--- src/rtl/mango_pkg.sv ---
// Shared pipeline-control definitions: exception codes, CP0 bit positions and vector offsets.
package mango_pkg;

    localparam int EXCT_W = 5;

    typedef enum logic [EXCT_W-1:0] {
        ExcT_Intr = 5'h00,
        ExcT_Mod  = 5'h01,
        ExcT_TLBL = 5'h02,
        ExcT_TLBS = 5'h03,
        ExcT_AdEL = 5'h04,
        ExcT_AdES = 5'h05,
        ExcT_Sys  = 5'h08,
        ExcT_Bp   = 5'h09,
        ExcT_RI   = 5'h0a,
        ExcT_CpU  = 5'h0b,
        ExcT_Ov   = 5'h0c,
        ExcT_Tr   = 5'h0d,
        ExcT_TLBR = 5'h10,
        ExcT_ERET = 5'h11
    } exc_type_e;

    // Status / Cause bit positions
    localparam int BEV_BIT = 22;
    localparam int EXL_BIT = 1;
    localparam int ERL_BIT = 2;
    localparam int IV_BIT  = 23;

    localparam logic [31:0] OFS_GENEXC = 32'h0000_0180;
    localparam logic [31:0] OFS_SPINTR = 32'h0000_0200;
    localparam logic [31:0] OFS_TLBR   = 32'h0000_0000;

    typedef enum logic {
        ST_RUN   = 1'b0,
        ST_REDIR = 1'b1
    } ctrl_state_e;

endpackage

--- src/rtl/pipe_ctrl_redirect_if.sv ---
// Bundle between the pipeline controller and the datapath / CP0 / fetch stage.
interface pipe_ctrl_redirect_if
    import mango_pkg::*;
#(
    parameter int NSTAGE = 5,
    parameter int ADDR_W = 32
) ();
    logic [NSTAGE-1:0] stallreq;
    logic [NSTAGE-1:0] stall;
    logic [NSTAGE-1:0] flush;
    logic              exc_flag;
    logic [EXCT_W-1:0] exc_type;
    logic [ADDR_W-1:0] cp0_EPC;
    logic [ADDR_W-1:0] cp0_ErrorEPC;
    logic [31:0]       cp0_Status;
    logic [31:0]       cp0_Cause;
    logic              redir_valid;
    logic              redir_ready;
    logic [ADDR_W-1:0] redir_pc;
    logic              stall_timeout;

    // master is the controller; slave is the surrounding pipeline
    modport master (
        input  stallreq, exc_flag, exc_type, cp0_EPC, cp0_ErrorEPC, cp0_Status, cp0_Cause,
        input  redir_ready,
        output stall, flush, redir_valid, redir_pc, stall_timeout
    );

    modport slave (
        output stallreq, exc_flag, exc_type, cp0_EPC, cp0_ErrorEPC, cp0_Status, cp0_Cause,
        output redir_ready,
        input  stall, flush, redir_valid, redir_pc, stall_timeout
    );
endinterface

--- src/rtl/exc_vector_sel.sv ---
// Combinational exception / ERET target selection from CP0 state.
module exc_vector_sel
    import mango_pkg::*;
#(
    parameter int                ADDR_W   = 32,
    parameter logic [ADDR_W-1:0] NML_BASE = ADDR_W'(32'h8000_0000),
    parameter logic [ADDR_W-1:0] BTS_BASE = ADDR_W'(32'hBFC0_0200),
    parameter int                HAS_TLB  = 0
) (
    input  logic [EXCT_W-1:0] i_exc_type,
    input  logic [ADDR_W-1:0] i_epc,
    input  logic [ADDR_W-1:0] i_error_epc,
    input  logic              i_bev,
    input  logic              i_exl,
    input  logic              i_erl,
    input  logic              i_iv,
    output logic [ADDR_W-1:0] o_vector
);
    logic [ADDR_W-1:0] w_base;

    always_comb begin
        w_base   = i_bev ? BTS_BASE : NML_BASE;
        o_vector = w_base + ADDR_W'(OFS_GENEXC);
        case (i_exc_type)
            ExcT_Intr: o_vector = w_base + (i_iv ? ADDR_W'(OFS_SPINTR) : ADDR_W'(OFS_GENEXC));
            // Without a TLB the refill falls through to the general vector
            ExcT_TLBR: begin
                if (HAS_TLB != 0) begin
                    o_vector = w_base + (i_exl ? ADDR_W'(OFS_GENEXC) : ADDR_W'(OFS_TLBR));
                end
            end
            ExcT_ERET: o_vector = i_erl ? i_error_epc : i_epc;
            default:   ;
        endcase
    end
endmodule

--- src/rtl/pipe_ctrl_redirect.sv ---
// Pipeline stall/flush generation, registered redirect handshake to fetch and stall watchdog.
module pipe_ctrl_redirect
    import mango_pkg::*;
#(
    parameter int                NSTAGE    = 5,
    parameter int                ADDR_W    = 32,
    parameter logic [ADDR_W-1:0] NML_BASE  = ADDR_W'(32'h8000_0000),
    parameter logic [ADDR_W-1:0] BTS_BASE  = ADDR_W'(32'hBFC0_0200),
    parameter int                HAS_TLB   = 0,
    parameter int                STALL_MAX = 1023
) (
    input  logic                  clk,
    input  logic                  rst,
    pipe_ctrl_redirect_if.master  bus
);
    localparam int CNT_W = $clog2(STALL_MAX + 1);
    localparam logic [CNT_W-1:0] CNT_SAT = CNT_W'(STALL_MAX);

    ctrl_state_e       r_state;
    ctrl_state_e       w_state_next;
    logic              r_valid;
    logic [ADDR_W-1:0] r_pc;
    logic [CNT_W-1:0]  r_cnt;
    logic              r_timeout;
    logic [ADDR_W-1:0] w_vector;
    logic [NSTAGE-1:0] w_run_stall;
    logic [NSTAGE-1:0] w_run_flush;
    logic [NSTAGE-1:0] w_stall;
    logic [NSTAGE-1:0] w_flush;
    logic              w_unused;

    assign w_unused = &{1'b0, bus.cp0_Status, bus.cp0_Cause};

    // Stage gi holds when some request sits at or above it; IF and ID always hold together.
    // The bubble goes into the first stage above the held block.
    for (genvar gi = 0; gi < NSTAGE; gi++) begin : g_stage
        localparam int LO = (gi <= 1) ? 0 : gi;
        assign w_run_stall[gi] = |bus.stallreq[NSTAGE-1:LO];
        if (gi == 0) begin : g_first
            assign w_run_flush[gi] = 1'b0;
        end else begin : g_rest
            assign w_run_flush[gi] = w_run_stall[gi-1] & ~w_run_stall[gi];
        end
    end

    exc_vector_sel #(
        .ADDR_W   (ADDR_W),
        .NML_BASE (NML_BASE),
        .BTS_BASE (BTS_BASE),
        .HAS_TLB  (HAS_TLB)
    ) u_exc_vector_sel (
        .i_exc_type  (bus.exc_type),
        .i_epc       (bus.cp0_EPC),
        .i_error_epc (bus.cp0_ErrorEPC),
        .i_bev       (bus.cp0_Status[BEV_BIT]),
        .i_exl       (bus.cp0_Status[EXL_BIT]),
        .i_erl       (bus.cp0_Status[ERL_BIT]),
        .i_iv        (bus.cp0_Cause[IV_BIT]),
        .o_vector    (w_vector)
    );

    always_comb begin
        w_state_next = r_state;
        w_stall      = w_run_stall;
        w_flush      = w_run_flush;
        if (rst) begin
            w_state_next = ST_RUN;
            w_stall      = '0;
            w_flush      = '1;
        end else begin
            case (r_state)
                ST_RUN: begin
                    if (bus.exc_flag) begin
                        w_state_next = ST_REDIR;
                        w_stall      = '0;
                        w_flush      = '1;
                    end
                end
                ST_REDIR: begin
                    // Fetch waits for the new PC while everything behind it drains
                    w_stall = NSTAGE'(1);
                    w_flush = ~NSTAGE'(1);
                    if (bus.redir_ready) begin
                        w_state_next = ST_RUN;
                    end
                end
                default: w_state_next = ST_RUN;
            endcase
        end
    end

    always_ff @(posedge clk) begin
        if (rst) begin
            r_state   <= ST_RUN;
            r_valid   <= 1'b0;
            r_pc      <= '0;
            r_cnt     <= '0;
            r_timeout <= 1'b0;
        end else begin
            r_state <= w_state_next;
            if (r_state == ST_RUN && bus.exc_flag) begin
                r_pc    <= w_vector;
                r_valid <= 1'b1;
            end else if (r_state == ST_REDIR && bus.redir_ready) begin
                r_valid <= 1'b0;
            end
            if (r_state == ST_RUN) begin
                if (|w_stall) begin
                    r_cnt <= (r_cnt == CNT_SAT) ? r_cnt : r_cnt + CNT_W'(1);
                end else begin
                    r_cnt <= '0;
                end
            end
            // Compares the current count, so the flag trails the counter by one cycle
            r_timeout <= (r_cnt == CNT_SAT);
        end
    end

    assign bus.stall         = w_stall;
    assign bus.flush         = w_flush;
    assign bus.redir_valid   = r_valid;
    assign bus.redir_pc      = r_pc;
    assign bus.stall_timeout = r_timeout;
endmodule
--- src/flat_wrapper.sv ---
// flat-port wrapper written by rule: the top's interface ports become plain ports
module pipe_ctrl_redirect_flat import mango_pkg::*;
#(
    parameter int                NSTAGE    = 5,
    parameter int                ADDR_W    = 32,
    parameter logic [ADDR_W-1:0] NML_BASE  = ADDR_W'(32'h8000_0000),
    parameter logic [ADDR_W-1:0] BTS_BASE  = ADDR_W'(32'hBFC0_0200),
    parameter int                HAS_TLB   = 0,
    parameter int                STALL_MAX = 1023
)
  (clk, rst, bus_stallreq, bus_exc_flag, bus_exc_type, bus_cp0_EPC, bus_cp0_ErrorEPC, bus_cp0_Status, bus_cp0_Cause, bus_redir_ready, bus_stall, bus_flush, bus_redir_valid, bus_redir_pc, bus_stall_timeout);
  pipe_ctrl_redirect_if #(.NSTAGE(NSTAGE), .ADDR_W(ADDR_W)) bus_i ();
  input  logic clk;
  input  logic rst;
  input wire logic [$bits(bus_i.stallreq)-1:0] bus_stallreq;
  input wire logic [$bits(bus_i.exc_flag)-1:0] bus_exc_flag;
  input wire logic [$bits(bus_i.exc_type)-1:0] bus_exc_type;
  input wire logic [$bits(bus_i.cp0_EPC)-1:0] bus_cp0_EPC;
  input wire logic [$bits(bus_i.cp0_ErrorEPC)-1:0] bus_cp0_ErrorEPC;
  input wire logic [$bits(bus_i.cp0_Status)-1:0] bus_cp0_Status;
  input wire logic [$bits(bus_i.cp0_Cause)-1:0] bus_cp0_Cause;
  input wire logic [$bits(bus_i.redir_ready)-1:0] bus_redir_ready;
  output wire logic [$bits(bus_i.stall)-1:0] bus_stall;
  output wire logic [$bits(bus_i.flush)-1:0] bus_flush;
  output wire logic [$bits(bus_i.redir_valid)-1:0] bus_redir_valid;
  output wire logic [$bits(bus_i.redir_pc)-1:0] bus_redir_pc;
  output wire logic [$bits(bus_i.stall_timeout)-1:0] bus_stall_timeout;
  assign bus_i.stallreq = bus_stallreq;
  assign bus_i.exc_flag = bus_exc_flag;
  assign bus_i.exc_type = bus_exc_type;
  assign bus_i.cp0_EPC = bus_cp0_EPC;
  assign bus_i.cp0_ErrorEPC = bus_cp0_ErrorEPC;
  assign bus_i.cp0_Status = bus_cp0_Status;
  assign bus_i.cp0_Cause = bus_cp0_Cause;
  assign bus_i.redir_ready = bus_redir_ready;
  assign bus_stall = bus_i.stall;
  assign bus_flush = bus_i.flush;
  assign bus_redir_valid = bus_i.redir_valid;
  assign bus_redir_pc = bus_i.redir_pc;
  assign bus_stall_timeout = bus_i.stall_timeout;
  pipe_ctrl_redirect #(.NSTAGE(NSTAGE), .ADDR_W(ADDR_W), .NML_BASE(NML_BASE), .BTS_BASE(BTS_BASE), .HAS_TLB(HAS_TLB), .STALL_MAX(STALL_MAX)) u_core (.clk(clk), .rst(rst), .bus(bus_i));
endmodule
--- config.mk ---
export PLATFORM = asap7
export DESIGN_NAME = pipe_ctrl_redirect_flat
export DESIGN_NICKNAME = d
export VERILOG_FILES = /design/src/rtl/mango_pkg.sv /design/src/rtl/pipe_ctrl_redirect_if.sv /design/src/rtl/exc_vector_sel.sv /design/src/rtl/pipe_ctrl_redirect.sv /design/src/flat_wrapper.sv
export SDC_FILE = /design/constraint.sdc
export NUM_CORES = 1
export LEC_CHECK = 0
export BUFFER_PORTS_ARGS = -buffer_cell BUFx2_ASAP7_75t_R
export CORE_AREA = 0.5 0.5 9.9 10.1
export CORNER = WC
export DETAILED_ROUTE_END_ITERATION = 6
export DIE_AREA = 0 0 10.4 10.6
export PLACE_DENSITY = 0.81
export SETUP_SLACK_MARGIN = 20.0
export SLEW_MARGIN = 10
export SYNTH_ARGS = -nofsm -noshare
export SYNTH_HDL_FRONTEND = slang
export SYNTH_SLANG_ARGS = --single-unit
--- constraint.sdc ---
# times in ps, capacitances in fF
create_clock -name clk -period 540 [get_ports clk]
set_input_delay 27 -clock clk [delete_from_list [all_inputs] [get_ports clk]]
set_output_delay 27 -clock clk [all_outputs]
set_load 3 [all_outputs]
; Word-level counts from Yosys, hierarchy flattened
; Index checks and enable logic that the tools add are counted.
[totals]
input_bits = 142
output_inout_bits = 44
elab_cells = 44
reg_bits = 45
[op_classes]
mux = 17
add_sub_neg = 3
reduce_logical = 9
bitwise_logic = 7
n_eq_ne = 3
[op_table]
columns = cell, count
row1 = $pmux 32 s2, 1
row2 = $add 32x10->32, 1
row3 = $add 32x9->32 const B, 1
row4 = $mux 32, 1
row5 = $mux 10, 3
row6 = $mux 30, 1
row7 = $mux 5, 4
row8 = $pmux 5 s2, 2
row9 = $add 10x1->10 const B, 1
row10 = $eq 10x10->1 const B, 1
row11 = $reduce_or 5->1, 2
row12 = $eq 5x5->1 const B, 1
row13 = $logic_not 5->1, 1
row14 = $mux 1, 4
row15 = $not 1->1, 4
row16 = $and 1x1->1, 3
row17 = $reduce_or 3->1, 1
row18 = $logic_and 1x1->1, 2
row19 = $ne 2x2->1 const B, 1
row20 = $pmux 1 s2, 1
row21 = $reduce_and 2->1, 1
row22 = $reduce_bool 2->1, 1
row23 = $reduce_or 2->1, 1

; Depth between registers and ports, before layout
; Gate-level depths: netlist of run 1.
[depth]
word_depth = 7
ltp_mapped = 7
mapped_depth_nobuf = 5

; By module
; Synthesis of run 1 repeated with hierarchy kept, for this count alone.
[hier_totals]
cells_unflattened = 372
hier_area_um2 = 40.970
[by_module_without_submodules]
columns = mod, area_each_um2, n_inst, seq_area_each_um2, cells_each
row1 = pipe_ctrl_redirect, 30.793, 1, 13.122, 255
row2 = exc_vector_sel, 10.177, 1, 0.000, 117

; Worst setup path before layout of run 1
; OpenSTA, ideal clock, no wires.
[synth_path]
path_kind = register -> register
from = reg u_core.r_cnt[0]
to = reg u_core.r_cnt[7]
t_required_ps = 510.4
path_stages_with_launch = 7
slack_ps = 94.1
arrival_time_ps = 416.3
path_buffers = 2
period_less_slack_ps = 445.9
setup_ps = 29.6
cell_sequence = DFFHQNx1 OR5x1 BUFx3 OR5x1 BUFx6f OAI21x1 AO221x2
[synth_between]
elab_chain_len = 3
word_cells_on_any_way = 6
cone_classes = 1 x add/sub / 2 x eq/ne / 2 x mux / 1 x reduce/logical
[synth_rtl]
columns = element, line_no
row1 = from (decl), pipe_ctrl_redirect.sv:23  ; logic [CNT_W-1:0] r_cnt;
row2 = from (signal assigned), pipe_ctrl_redirect.sv:109  ; r_cnt <= (r_cnt == CNT_SAT) ? r_cnt : r_cnt + CNT_W'(1);
row3 = $add 10x1->10 or $eq 10x10->1 (tied branches), pipe_ctrl_redirect.sv:109
row4 = $mux 10 or $ne 2x2->1 (tied branches), --
row5 = $mux 10 or $reduce_and 2->1 (tied branches), --
; Parallel ways exist; a longest one is shown, timed or not. The select of a mux whose other input is x is not followed.
; A chain may end at the register's enable or synchronous reset.

; Worst setup path in the final report of run 1
[layout_path]
from = reg u_core.r_state
to = out bus_flush[0]
[layout_between]
elab_chain_len = 3
[layout_rtl]
columns = element, line_no
row1 = from (decl), pipe_ctrl_redirect.sv:19  ; ctrl_state_e r_state;
row2 = from (signal assigned), pipe_ctrl_redirect.sv:100  ; r_state <= w_state_next;
row3 = $not 1->1, pipe_ctrl_redirect.sv:71  ; case (r_state)
row4 = $pmux 5 s2 (*), pipe_ctrl_redirect.sv:71
row5 = $mux 5 (*), pipe_ctrl_redirect.sv:66  ; if (rst) begin
row6 = to (decl), flat_wrapper.sv:24  ; output wire logic [$bits(bus_i.flush)-1:0] bus_flush;
; Every way passes the cells marked *; elsewhere a longest branch is shown, timed or not.

==> metrics.md, run 1 <==
| Metric | Value |
|---|---|
| Ys async rst share | 0% |
| Clk_skew | just under 9 ps |
| Worst EP required | between 500 and 600 ps |
| Critical path type | flop to output port |
| Worst Max-Slew Pin Slew | ~260 ps |
| Slowest stage cell, crit path | DFFHQNx1 |
| First-pass GRT wire length | between 1000 and 1500 µm |
| Main synth FF type | DFFHQNx1 |
| Switching power share of the total | a little over a quarter |
| Reg2reg setup slack | a little under 100 ps |
| Vias in the first global route | 3419 |
| Fmax | a little over 2000 MHz |
| Relative slew slack | a little under a fifth |
| Avg Cell Area, Syn | ~0.12 µm² |
| Max clock buf depth | 2 |
| Number of DRC markers in iteration 0 | 67 |
| Vias per std cell | roughly 6.0 |
| Adder-Cell Fraction of Synth Area | 0% |
| Largest stage delay, worst path | ~130 ps |
| M2 usage | 19.5% |
| Pwr per Cell Area | around 3600 nW/µm² |
| Seq/Total Area, Yosys | around a third |
| Crit end category | output port |
| Root buffer cell | BUFx2 |
| Core Area | 88.3 µm² |
| Hold Path End | u_core.bus.redir_valid$_SDFFE_PP0P_ |
| Fillers | a little under 500 |
| Die area | ~110 µm² |
| CTS Buf Count | 5 |
| GR Util All Layers | about a tenth |
| GRT Max-Usage Layer | M3 |
| Pin count of the biggest net entering global routing | 34 |
| Worst flop-to-flop path startpoint | u_core.r_cnt[2]$_SDFFE_PP0P_ |
| Grt total ovfl | 0 |
| Post-CTS Setup Inserts | 0 |
| Switching pwr | 0.0502 mW |
| Synth Instances | 325 |
| Yosys warns | 1 |
| Post-synthesis xor/xnor area fraction | 0% |
| Layout cell share with drive strength beyond 1 | 55.3% |
| Fin nets | 633 |
| Drt drc | 0 |
| P_leak | around 660 nW |
| Syn_nets | 467 |
| Hold Crit Start | bus_redir_ready |
| Maximum vdd drop | between 0.001 and 0.0015 V |
| Die height | ~11 µm |
| Clk pwr share | between 30% and 40% |
| Largest family of logic cells by synthesized area | compound AO/OA/AOI/OAI gates |
| Max-slew violations | 0 |
| CTS sink cnt | 45 |
| GR Util M3 | a little under 20% |
| Post-synth top area share | about a third |
| Most frequent cells in the layout | BUFx2, INVx1, DFFHQNx1 |
| Synthesized cell area | 38.6 µm² |
| MaxCap Viol Count | 0 |
| IO Port Bufs | roughly 120 |
| DR vias | roughly 3400 |
| Crit path arrival time | between 400 and 500 ps |
| Worst skew pair latency | roughly 84 ps |
| Setup TNS | 0 ps |
| Worst-path cell chain | AOI21x1, INVx2, BUFx2 |
| R2R depth | 4 |
| Combinational power share | 25.4% |
| Worst R2R End | u_core.r_cnt[7]$_SDFFE_PP0P_ |
| Ant diodes | 0 |
| FF+latch count, synth | 45 |
| Fin. Hold Viols | 0 |
| Crit share post-route | 89.1% |
| Status | finished clean |
| Setup violations, final | 0 |
| Hold WS | ~5.8 ps |
| Flop pwr share | between 40 and 50% |
| Post-DRT Antenna Nets | 0 |
| Area contributors post-synth | DFFHQNx1, AND2x2, OAI22x1 |
| Grt M4 use | under 10% |
| Startpoint Class | flop |
| Clock tree from TritonCTS | done |
| Footprint of the multi-input gates | around 21 µm² |
| CTS H-tree depth | 2 |
| Starting Density | between 40% and 50% |
| Commonest non-fill, non-tap cell in the layout | BUFx2 |
| Clock-pin slew on the worst setup and hold paths | 68 ps |
| WL/cell | around 1.5 µm |
| Drt first pass iters | 4 |
| Final WL | around 830 µm |
| Simple-gate share of the synthesized area | 23.3% |
| Worst hold path type | input pin to flop |
| Unrepaired setup endpoints after global routing | no |
| DP HPWL | around 600 µm |
| Tmin final | ~480 ps |
| Synth unique cells | 28 |
| I/O pin total | roughly 190 |
| Complex-gate fraction of the synthesized area | roughly 30% |
| Area leader, netlist | DFFHQNx1 |
| # resized after CTS | 0 |
| Worst Hold Path Cells | 4 |
| Num rows | 35 |
| Largest fanout on the critical path | 20 |
| Seq. cell area | 13.1 µm² |
| Die W | 10.4 µm |
| Internal power | between 0.1 and 0.15 mW |
| GP Congestion | roughly 0.54 |
| Area grow syn2layout | 38.2% |
[layout make-up]
| class | instances | area share (%) |
|---|---|---|
| clock buffer | 8 | 2.27 |
| inverter | 49 | 4.07 |
| multi-input combinational | 198 | 38.9 |
| sequential | 45 | 24.6 |
| tap | 70 | 3.82 |
| timing repair buffer | 192 | 26.4 |
[flip-flops by register name, summed over array words and instances, names as in the netlist]
| signal | cells |
|---|---|
| u_core.bus.redir_valid | 1 |
| u_core.bus.redir_pc | 32 |
| u_core.r_cnt | 10 |
| u_core.bus.stall_timeout | 1 |
| u_core.r_state | 1 |
[cells by family (layout without fill, tap and decap cells)]
group,count (synthesis),count (layout)
AO/OA/AOI/OAI,99,99
buffers and inverters,82,249
flip-flops,45,45
AND/OR/NAND/NOR,99,99
[power by group through the flow]
stage / clock, mW / combinational (mW) / sequential [mW]
2_1_floorplan: 0 / 0.0297 / 0.0852
3_3_place_gp: 0 / 0.0413 / 0.0854
3_5_place_dp: 0 / 0.0417 / 0.0854
4_1_cts: 0.0605 / 0.0483 / 0.0822
5_1_grt: 0.0622 / 0.0508 / 0.0825
6_report: 0.0599 / 0.0485 / 0.0822
[repair_timing]
| item | in CTS | in global routing |
|---|---|---|
| hold endpoints to repair | 24 | 0 |
| setup endpoints to repair | 0 | 0 |
| hold buffers | 61 | 0 |
[critical path, delay by kind of cell (launching register included)]
| family | cells | cell delay, ps |
|---|---|---|
| buf+inv | 2 | 180 |
| flops | 1 | 125 |
| compound gates | 1 | 59 |
[cells in the mapped netlist, types with 2 or more instances]
master / count
BUFx3: 2
OA211x2: 13
AO221x2: 4
AOI21x1: 20
NOR2x1: 14
OAI22x1: 19
OR5x1: 4
AND3x1: 11
OAI21x1: 2
DFFHQNx1: 45
BUFx6f: 2
AO221x1: 2
AO21x1: 21
BUFx2: 29
AND2x2: 36
NAND2x1: 18
OA21x2: 14
INVx1: 49
OR4x1: 2
OR3x1: 6
OR2x2: 2
AND4x1: 4
[per-stage QoR]
step	instance area [µm²]	utilization (%)	total power [mW]	cells	setup slack [ps]
final	53.4	60.5	0.191	562	59.0
after global routing	53.4	60.5	0.196	562	40.9
after CTS	53.4	60.5	0.191	562	58.9
after detailed placement	47.7	54.1	0.127	493	105
after global placement	47.7	54.1	0.127	493	104
after floorplan	38.6	-	0.115	325	94.1
[routing by layer]
metal  wire length (µm)  share of wire, %  vias to the layer above
M6                    0                 0                        0
M5                   35               4.2                        0
M4                   93                11                       56
M7                    0                 0                        -
M2                  305                37                     1670
M1                    -                 -                     1416
M3                  396                48                      227
[worst max path at each step]
| stage | endpoint | startpoint |
|---|---|---|
| after CTS | bus_flush[0] | u_core.r_state$_SDFF_PP0_ |
| final | bus_flush[0] | u_core.r_state$_SDFF_PP0_ |
| after detailed placement | u_core.r_cnt[7]$_SDFFE_PP0P_ | u_core.r_cnt[2]$_SDFFE_PP0P_ |
| after floorplan | u_core.r_cnt[7]$_SDFFE_PP0P_ | u_core.r_cnt[0]$_SDFFE_PP0P_ |
| after global placement | u_core.r_cnt[4]$_SDFFE_PP0P_ | u_core.r_cnt[2]$_SDFFE_PP0P_ |
| after global routing | bus_flush[0] | u_core.r_state$_SDFF_PP0_ |
(Power assumes the default switching activity.)
==> run 2, diff against run 1 <==
CORE_AREA = 3 3 12.4 12.6   (was 0.5 0.5 9.9 10.1)
DIE_AREA = 0 0 15.4 15.6   (was 0 0 10.4 10.6)
SLEW_MARGIN = default   (was 10)
==> metrics.md, run 2 (same netlist as run 1, synthesis figures left out) <==
| Metric | Value |
|---|---|
| Status | finished clean |
| Top Family by Delay on Critical Path | buffers and inverters |
| Worst Hold Path Cells | 4 (unchanged) |
| Worst flop-to-flop path startpoint | u_core.r_cnt[0]$_SDFFE_PP0P_ |
| Worst hold path type | input pin to flop |
| Fmax | 2180 MHz (+4.6%) |
| Worst R2R End | u_core.r_cnt[1]$_SDFFE_PP0P_ |
| CTS sink cnt | 45 (unchanged) |
| Crit end category | output port |
| Number of DRC markers in iteration 0 | 63 (-6.0%) |
| Clk_skew | 11.8 ps (+2.86 ps) |
| Setup violations, final | 0 (unchanged) |
| Worst skew pair latency | 84 ps (about the same) |
| CTS H-tree depth | 2 (unchanged) |
| Fin util | 61.4% (+0.96 points) |
| CTS Buf Count | 5 (unchanged) |
| GR Util All Layers | 5.79% (-3.7 points) |
| DR vias | 3396 (+0.80%) |
| Hold Crit Start | bus_redir_ready |
| Most frequent cells in the layout | BUFx2, INVx1, DFFHQNx1 |
| Grt total ovfl | 0 (unchanged) |
| Startpoint Class | flop |
| Final Power | 0.169 mW (-11%) |
| Max-slew violations | 0 (unchanged) |
| Max clock buf depth | 2 (unchanged) |
| Post-CTS Setup Inserts | 0 (unchanged) |
| IO Port Bufs | 124 (unchanged) |
| Starting Density | 45.0% (+1.3 points) |
| Num rows | 34 (-2.9%) |
| Worst Max-Slew Pin Slew | 262 ps (+2.73 ps) |
| Final WL | 1170 µm (+41%) |
| Largest stage delay, worst path | 113 ps (-12 ps) |
| Slowest stage cell, crit path | DFFHQNx1 |
| Setup TNS | 0 ps (unchanged) |
| Vias per std cell | 6.08 (+1.3%) |
| Fin. Hold Viols | 0 (unchanged) |
| MaxCap Viol Count | 0 (unchanged) |
| First-pass GRT wire length | 1760 µm (+26%) |
| Area grow syn2layout | 36.4% |
| Pin count of the biggest net entering global routing | 34 (unchanged) |
| Critical path type | flop to output port |
| Ant diodes | 0 (unchanged) |
| Tmin final | 460 ps (-21.3 ps) |
| Vias in the first global route | 3466 (+1.4%) |
| Buf/Inv on CP | 2 (unchanged) |
| R2R depth | 5 (+1) |
| Fin nets | 633 (unchanged) |
| WL/cell | 2.09 µm (+41%) |
| Max reg flops | 32 (unchanged) |
| Crit share post-route | 85.1% (-4.0 points) |
| DP HPWL | 927 µm (+57%) |
| Post-Layout Inst Area | 52.7 µm² (-1.3%) |
| Reg2reg setup slack | 92 ps (-6 ps) |
| Clock-pin slew on the worst setup and hold paths | 66 ps (-2 ps) |
| Worst EP required | 513 ps (about the same) |
| Root buffer cell | BUFx2 |
| P_leak | 642 nW (-2.4%) |
| Pwr per Cell Area | 3210 nW/µm² (-10%) |
| Post-DRT Antenna Nets | 0 (unchanged) |
| Die height | 15.6 µm (+47%) |
| I/O pin total | 186 (unchanged) |
| Relative slew slack | 18.1% (-0.85 points) |
| Largest fanout on the critical path | 20 (unchanged) |
| Layout cell share with drive strength beyond 1 | 55.2% (-0.091 points) |
| Unrepaired setup endpoints after global routing | no |
| Clock tree from TritonCTS | done |
| Maximum vdd drop | 0.00123 V (-13%) |
| Placed Instance Area | 47.6 µm² (-0.27%) |
| Hold Path End | u_core.bus.redir_valid$_SDFFE_PP0P_ |
| Die area | 240 µm² (+120%) |
| Crit path arrival time | 433 ps (-21 ps) |
| Core Area | 85.8 µm² (-2.9%) |
| Worst-path cell chain | AOI21x1, INVx2, BUFx2 |
| Drt drc | 0 (unchanged) |
| GP Congestion | 0.530 (-1.5%) |
| Commonest non-fill, non-tap cell in the layout | BUFx2 |
| Die W | 15.4 µm (+48%) |
| Drt first pass iters | 3 (-1) |
-- run 2: changes by cell type in the layout (fill, tap and decap cells not counted), sizes merged --
| cell | previous run | this run |
|---|---|---|
| BUF | 200 | 198 |
| INV | 49 | 50 |
-- run 2: tightest hold or removal path: stages --
cell and delay [ps]:
BUFx2 21, BUFx2 27, NOR2x1 13, OA21x2 35
-- run 2: cell type report --
class                      instances  area [µm²]
clock buffer                       6       0.569
clock inverter                     1      0.0729
fill                             489        33.1
inverter                          49        2.17
multi-input combinational        198        20.8
sequential                        45        13.1
tap                               68        1.98
timing repair buffer             192        14.0
-- run 2: worst max path at each step --
stage,from,to,cells past startpoint
3_5_place_dp,u_core.r_cnt[0]$_SDFFE_PP0P_,u_core.r_cnt[1]$_SDFFE_PP0P_,5
3_3_place_gp,u_core.r_cnt[0]$_SDFFE_PP0P_,u_core.r_cnt[1]$_SDFFE_PP0P_,5
5_1_grt,u_core.r_state$_SDFF_PP0_,bus_flush[0],3
4_1_cts,u_core.r_state$_SDFF_PP0_,bus_flush[0],3
6_report,u_core.r_state$_SDFF_PP0_,bus_flush[0],3
2_1_floorplan,u_core.r_cnt[0]$_SDFFE_PP0P_,u_core.r_cnt[7]$_SDFFE_PP0P_,6
-- run 2: power by group --
group          internal, mW  switching [mW]  total (mW)
combinational        0.0253          0.0229      0.0486
sequential           0.0802         0.00195      0.0822
clock                0.0142          0.0242      0.0384
total                 0.120          0.0490       0.169
-- run 2: what timing repair did --
action	in CTS	in global routing
hold buffers	60	1
resized for setup	0	0
hold endpoints to repair	23	1
-- run 2: per-layer routing --
layer / share of wire [%] / wire length [µm] / global-route usage [%]
M3: 45 / 524 / 11.3
M7: 0 / 0 / 0
M2: 27 / 311 / 8.30
M4: 15 / 177 / 4.58
M5: 13 / 154 / 4.50
M6: 0 / 0 / 0
-- run 2: through the flow --
step | hold slack [ps] | instances | setup WS [ps]
floorplan | 39.2 | 325 | 94.1
global placement | 67.3 | 491 | 98.1
detailed placement | 67.4 | 491 | 96.9
CTS | 3.03 | 558 | 76.5
global route | 2.69 | 559 | 51.8
finish | 7.70 | 559 | 80.3
==> run 3, diff against run 2 <==
ABC_AREA = 1   (was default)
GPL_ROUTABILITY_DRIVEN = 0   (was default)
==> metrics.md, run 3 <==
| Metric | Value |
|---|---|
| GRT Max-Usage Layer | M3 |
| Ys async rst share | 0% (unchanged) |
| Area contributors post-synth | DFFHQNx1, AO21x1, NAND2x1 |
| Core Area | 85.8 µm² (unchanged) |
| Most frequent cells in the layout | BUFx2, INVx1, DFFHQNx1 |
| Final WL | 1130 µm (-3.0%) |
| Buf/Inv on CP | 3 (+1) |
| Clock tree from TritonCTS | done |
| Maximum vdd drop | 0.00118 V (-4.2%) |
| CP most frequent cell | AOI21x1 |
| Synth unique cells | 25 (-11%) |
| Main synth FF type | DFFHQNx1 |
| Area grow syn2layout | 36.5% (about the same) |
| Critical path type | flop to output port |
| FF+latch count, synth | 45 (unchanged) |
| Unrepaired setup endpoints after global routing | no |
| Most frequent cell after synthesis | INVx1 |
| Fin. Hold Viols | 0 (unchanged) |
| Post-synth top area share | 34.0% (+0.064 points) |
| Worst flop-to-flop path startpoint | u_core.r_state$_SDFF_PP0_ |
| Worst Max-Slew Pin Slew | 191 ps (-71.1 ps) |
| CTS H-tree depth | 2 (unchanged) |
| Commonest non-fill, non-tap cell in the layout | BUFx2 |
| Vias per std cell | 5.87 (-3.4%) |
| CTS Buf Count | 5 (unchanged) |
| GR Util M3 | 10.2% (-1.2 points) |
| Yosys warns | 1 (unchanged) |
| Reg2reg setup slack | 73 ps (-18 ps) |
| Hold WS | 2.01 ps (-5.69 ps) |
| Max-slew violations | 0 (unchanged) |
| Grt M4 use | 4.34% (-0.24 points) |
| Layout cell share with drive strength beyond 1 | 46.9% (-8.3 points) |
| IO Port Bufs | 124 (unchanged) |
| Setup TNS | 0 ps (unchanged) |
| Relative slew slack | 40.3% (+22 points) |
| Ant diodes | 0 (unchanged) |
| Tmin final | 491 ps (+31.5 ps) |
| MaxCap Viol Count | 0 (unchanged) |
| Worst EP required | 513 ps (about the same) |
| Fin nets | 624 (-1.4%) |
| Largest fanout on the critical path | 6 (-70%) |
| Hold Path End | u_core.bus.redir_pc[31]$_SDFFE_PP0P_ |
| Synth Instances | 323 (-0.62%) |
| P_leak | 622 nW (-3.0%) |
| Status | finished clean |
| Worst-path cell chain | INVx1, OR2x2, NOR2x1, INVx2, AOI21x1, AOI21x1, BUFx2 |
| GR Util All Layers | 5.50% (-0.29 points) |
| Top Family by Delay on Critical Path | buffers and inverters |
| M2 usage | 8.23% (-0.064 points) |
| Crit path arrival time | 464 ps (+32 ps) |
| R2R depth | 9 (+4) |
| Num rows | 34 (unchanged) |
| Drt first pass iters | 4 (+1) |
| Area leader, netlist | DFFHQNx1 |
| I/O pin total | 186 (unchanged) |
| Fmax | 2040 MHz (-6.4%) |
| First-pass GRT wire length | 1690 µm (-4.3%) |
| Worst hold path type | input pin to flop |
| Pin count of the biggest net entering global routing | 34 (unchanged) |
| Starting Density | 45.0% (-0.084 points) |
| Die W | 15.4 µm (unchanged) |
| Final Power | 0.174 mW (+2.9%) |
| Slowest stage cell, crit path | DFFHQNx1 |
| Startpoint Class | flop |
| Grt total ovfl | 0 (unchanged) |
| Max reg flops | 32 (unchanged) |
| WL/cell | 2.06 µm (-1.4%) |
| Crit end category | output port |
| DP HPWL | 916 µm (-1.1%) |
| Seq/Total Area, Yosys | 34.0% (+0.064 points) |
| Worst skew pair latency | 82 ps (-2 ps) |
| Worst R2R End | u_core.r_cnt[5]$_SDFFE_PP0P_ |
| Root buffer cell | BUFx2 |
| Number of DRC markers in iteration 0 | 59 (-6.3%) |
| Post-DRT Antenna Nets | 0 (unchanged) |
| Clock-pin slew on the worst setup and hold paths | 64 ps (-2 ps) |
| Setup violations, final | 0 (unchanged) |
| Syn_nets | 465 (-0.43%) |
| Pwr per Cell Area | 3310 nW/µm² (+3.0%) |
| DP Cell Count | 502 (+2.2%) |
| Max clock buf depth | 2 (unchanged) |
| Clk_skew | 8.94 ps (-2.84 ps) |
| Avg Cell Area, Syn | 0.119 µm² (+0.43%) |
| Most frequent cells after synthesis | INVx1, DFFHQNx1, AO21x1 |
| Largest stage delay, worst path | 122 ps (+9 ps) |
| DR vias | 3228 (-4.9%) |
| Worst Hold Path Cells | 4 (unchanged) |
| Finished Layout Cells | 550 (-1.6%) |
| Synthesized cell area | 38.6 µm² (-0.19%) |
| Vias in the first global route | 3277 (-5.5%) |
| Drt drc | 0 (unchanged) |
| Die area | 240 µm² (unchanged) |
| Crit share post-route | 91.0% (+5.8 points) |
| Hold Crit Start | bus_cp0_ErrorEPC[31] |
| Die height | 15.6 µm (unchanged) |
| CTS sink cnt | 45 (unchanged) |
[run 3: layout make-up]
type | count | area [µm²]
well taps | 68 | 1.98
flip-flops and latches | 45 | 13.1
inverters | 58 | 2.67
clock buffers | 7 | 0.919
fillers | 427 | 33.2
multi-input cells | 203 | 21.5
repair buffers | 169 | 12.4
[run 3: what timing repair did]
item                                   in CTS  in global routing
hold buffers                               35                  4
endpoints found under the hold margin      34                  4
setup endpoints to repair                   0                 12
resized for setup                           0                  1
setup buffers                               0                  2
[run 3: worst max path at each step]
| stage | from | endpoint | slack [ps] | cells past startpoint |
|---|---|---|---|---|
| after floorplan | u_core.r_state$_SDFF_PP0_ | u_core.r_cnt[0]$_SDFFE_PP0P_ | 82 | 9 |
| after global placement | u_core.r_state$_SDFF_PP0_ | u_core.r_cnt[1]$_SDFFE_PP0P_ | 37 | 8 |
| after detailed placement | u_core.r_state$_SDFF_PP0_ | u_core.r_cnt[0]$_SDFFE_PP0P_ | 27 | 8 |
| after CTS | u_core.r_state$_SDFF_PP0_ | bus_flush[2] | 21 | 7 |
| after global routing | u_core.r_state$_SDFF_PP0_ | bus_flush[2] | 27 | 7 |
| final | u_core.r_state$_SDFF_PP0_ | bus_flush[2] | 49 | 7 |
[run 3: power by group]
group	leakage [nW]	internal (mW)	switching (mW)	total [mW]
registers	118	0.0803	0.00187	0.0823
clock network	16.5	0.0246	0.0247	0.0494
logic	488	0.0211	0.0208	0.0425
[run 3: through the flow]
step | utilization [%] | setup WS, ps | cell area (µm²)
3_3_place_gp | 56.7 | 36.5 | 48.6
3_5_place_dp | 56.7 | 27.2 | 48.6
2_1_floorplan | - | 82.3 | 38.5
6_report | 61.3 | 48.8 | 52.6
5_1_grt | 61.3 | 27.3 | 52.6
4_1_cts | 60.7 | 21.4 | 52.1
[run 3: per-layer routing]
| metal | vias up | wire (µm) |
|---|---|---|
| M6 | 0 | 0 |
| M4 | 86 | 180 |
| M7 | - | 0 |
| M3 | 194 | 479 |
| M5 | 0 | 158 |
| M2 | 1589 | 315 |
| M1 | 1359 | - |
[run 3: worst min-delay path, delay by kind of cell]
family / cells / cell delay [ps]
compound gates: 2 / 52
buf+inv: 1 / 23
simple gates: 1 / 12
[run 3: logic make-up after synthesis]
family	Yosys count	synth area share [%]
DFF	45	34.0
AOI/OAI and AO/OA	95	28.5
buffers and inverters	75	10.2
xor gates and xnor gates	5	2.08
and+or+nand+nor	103	25.1
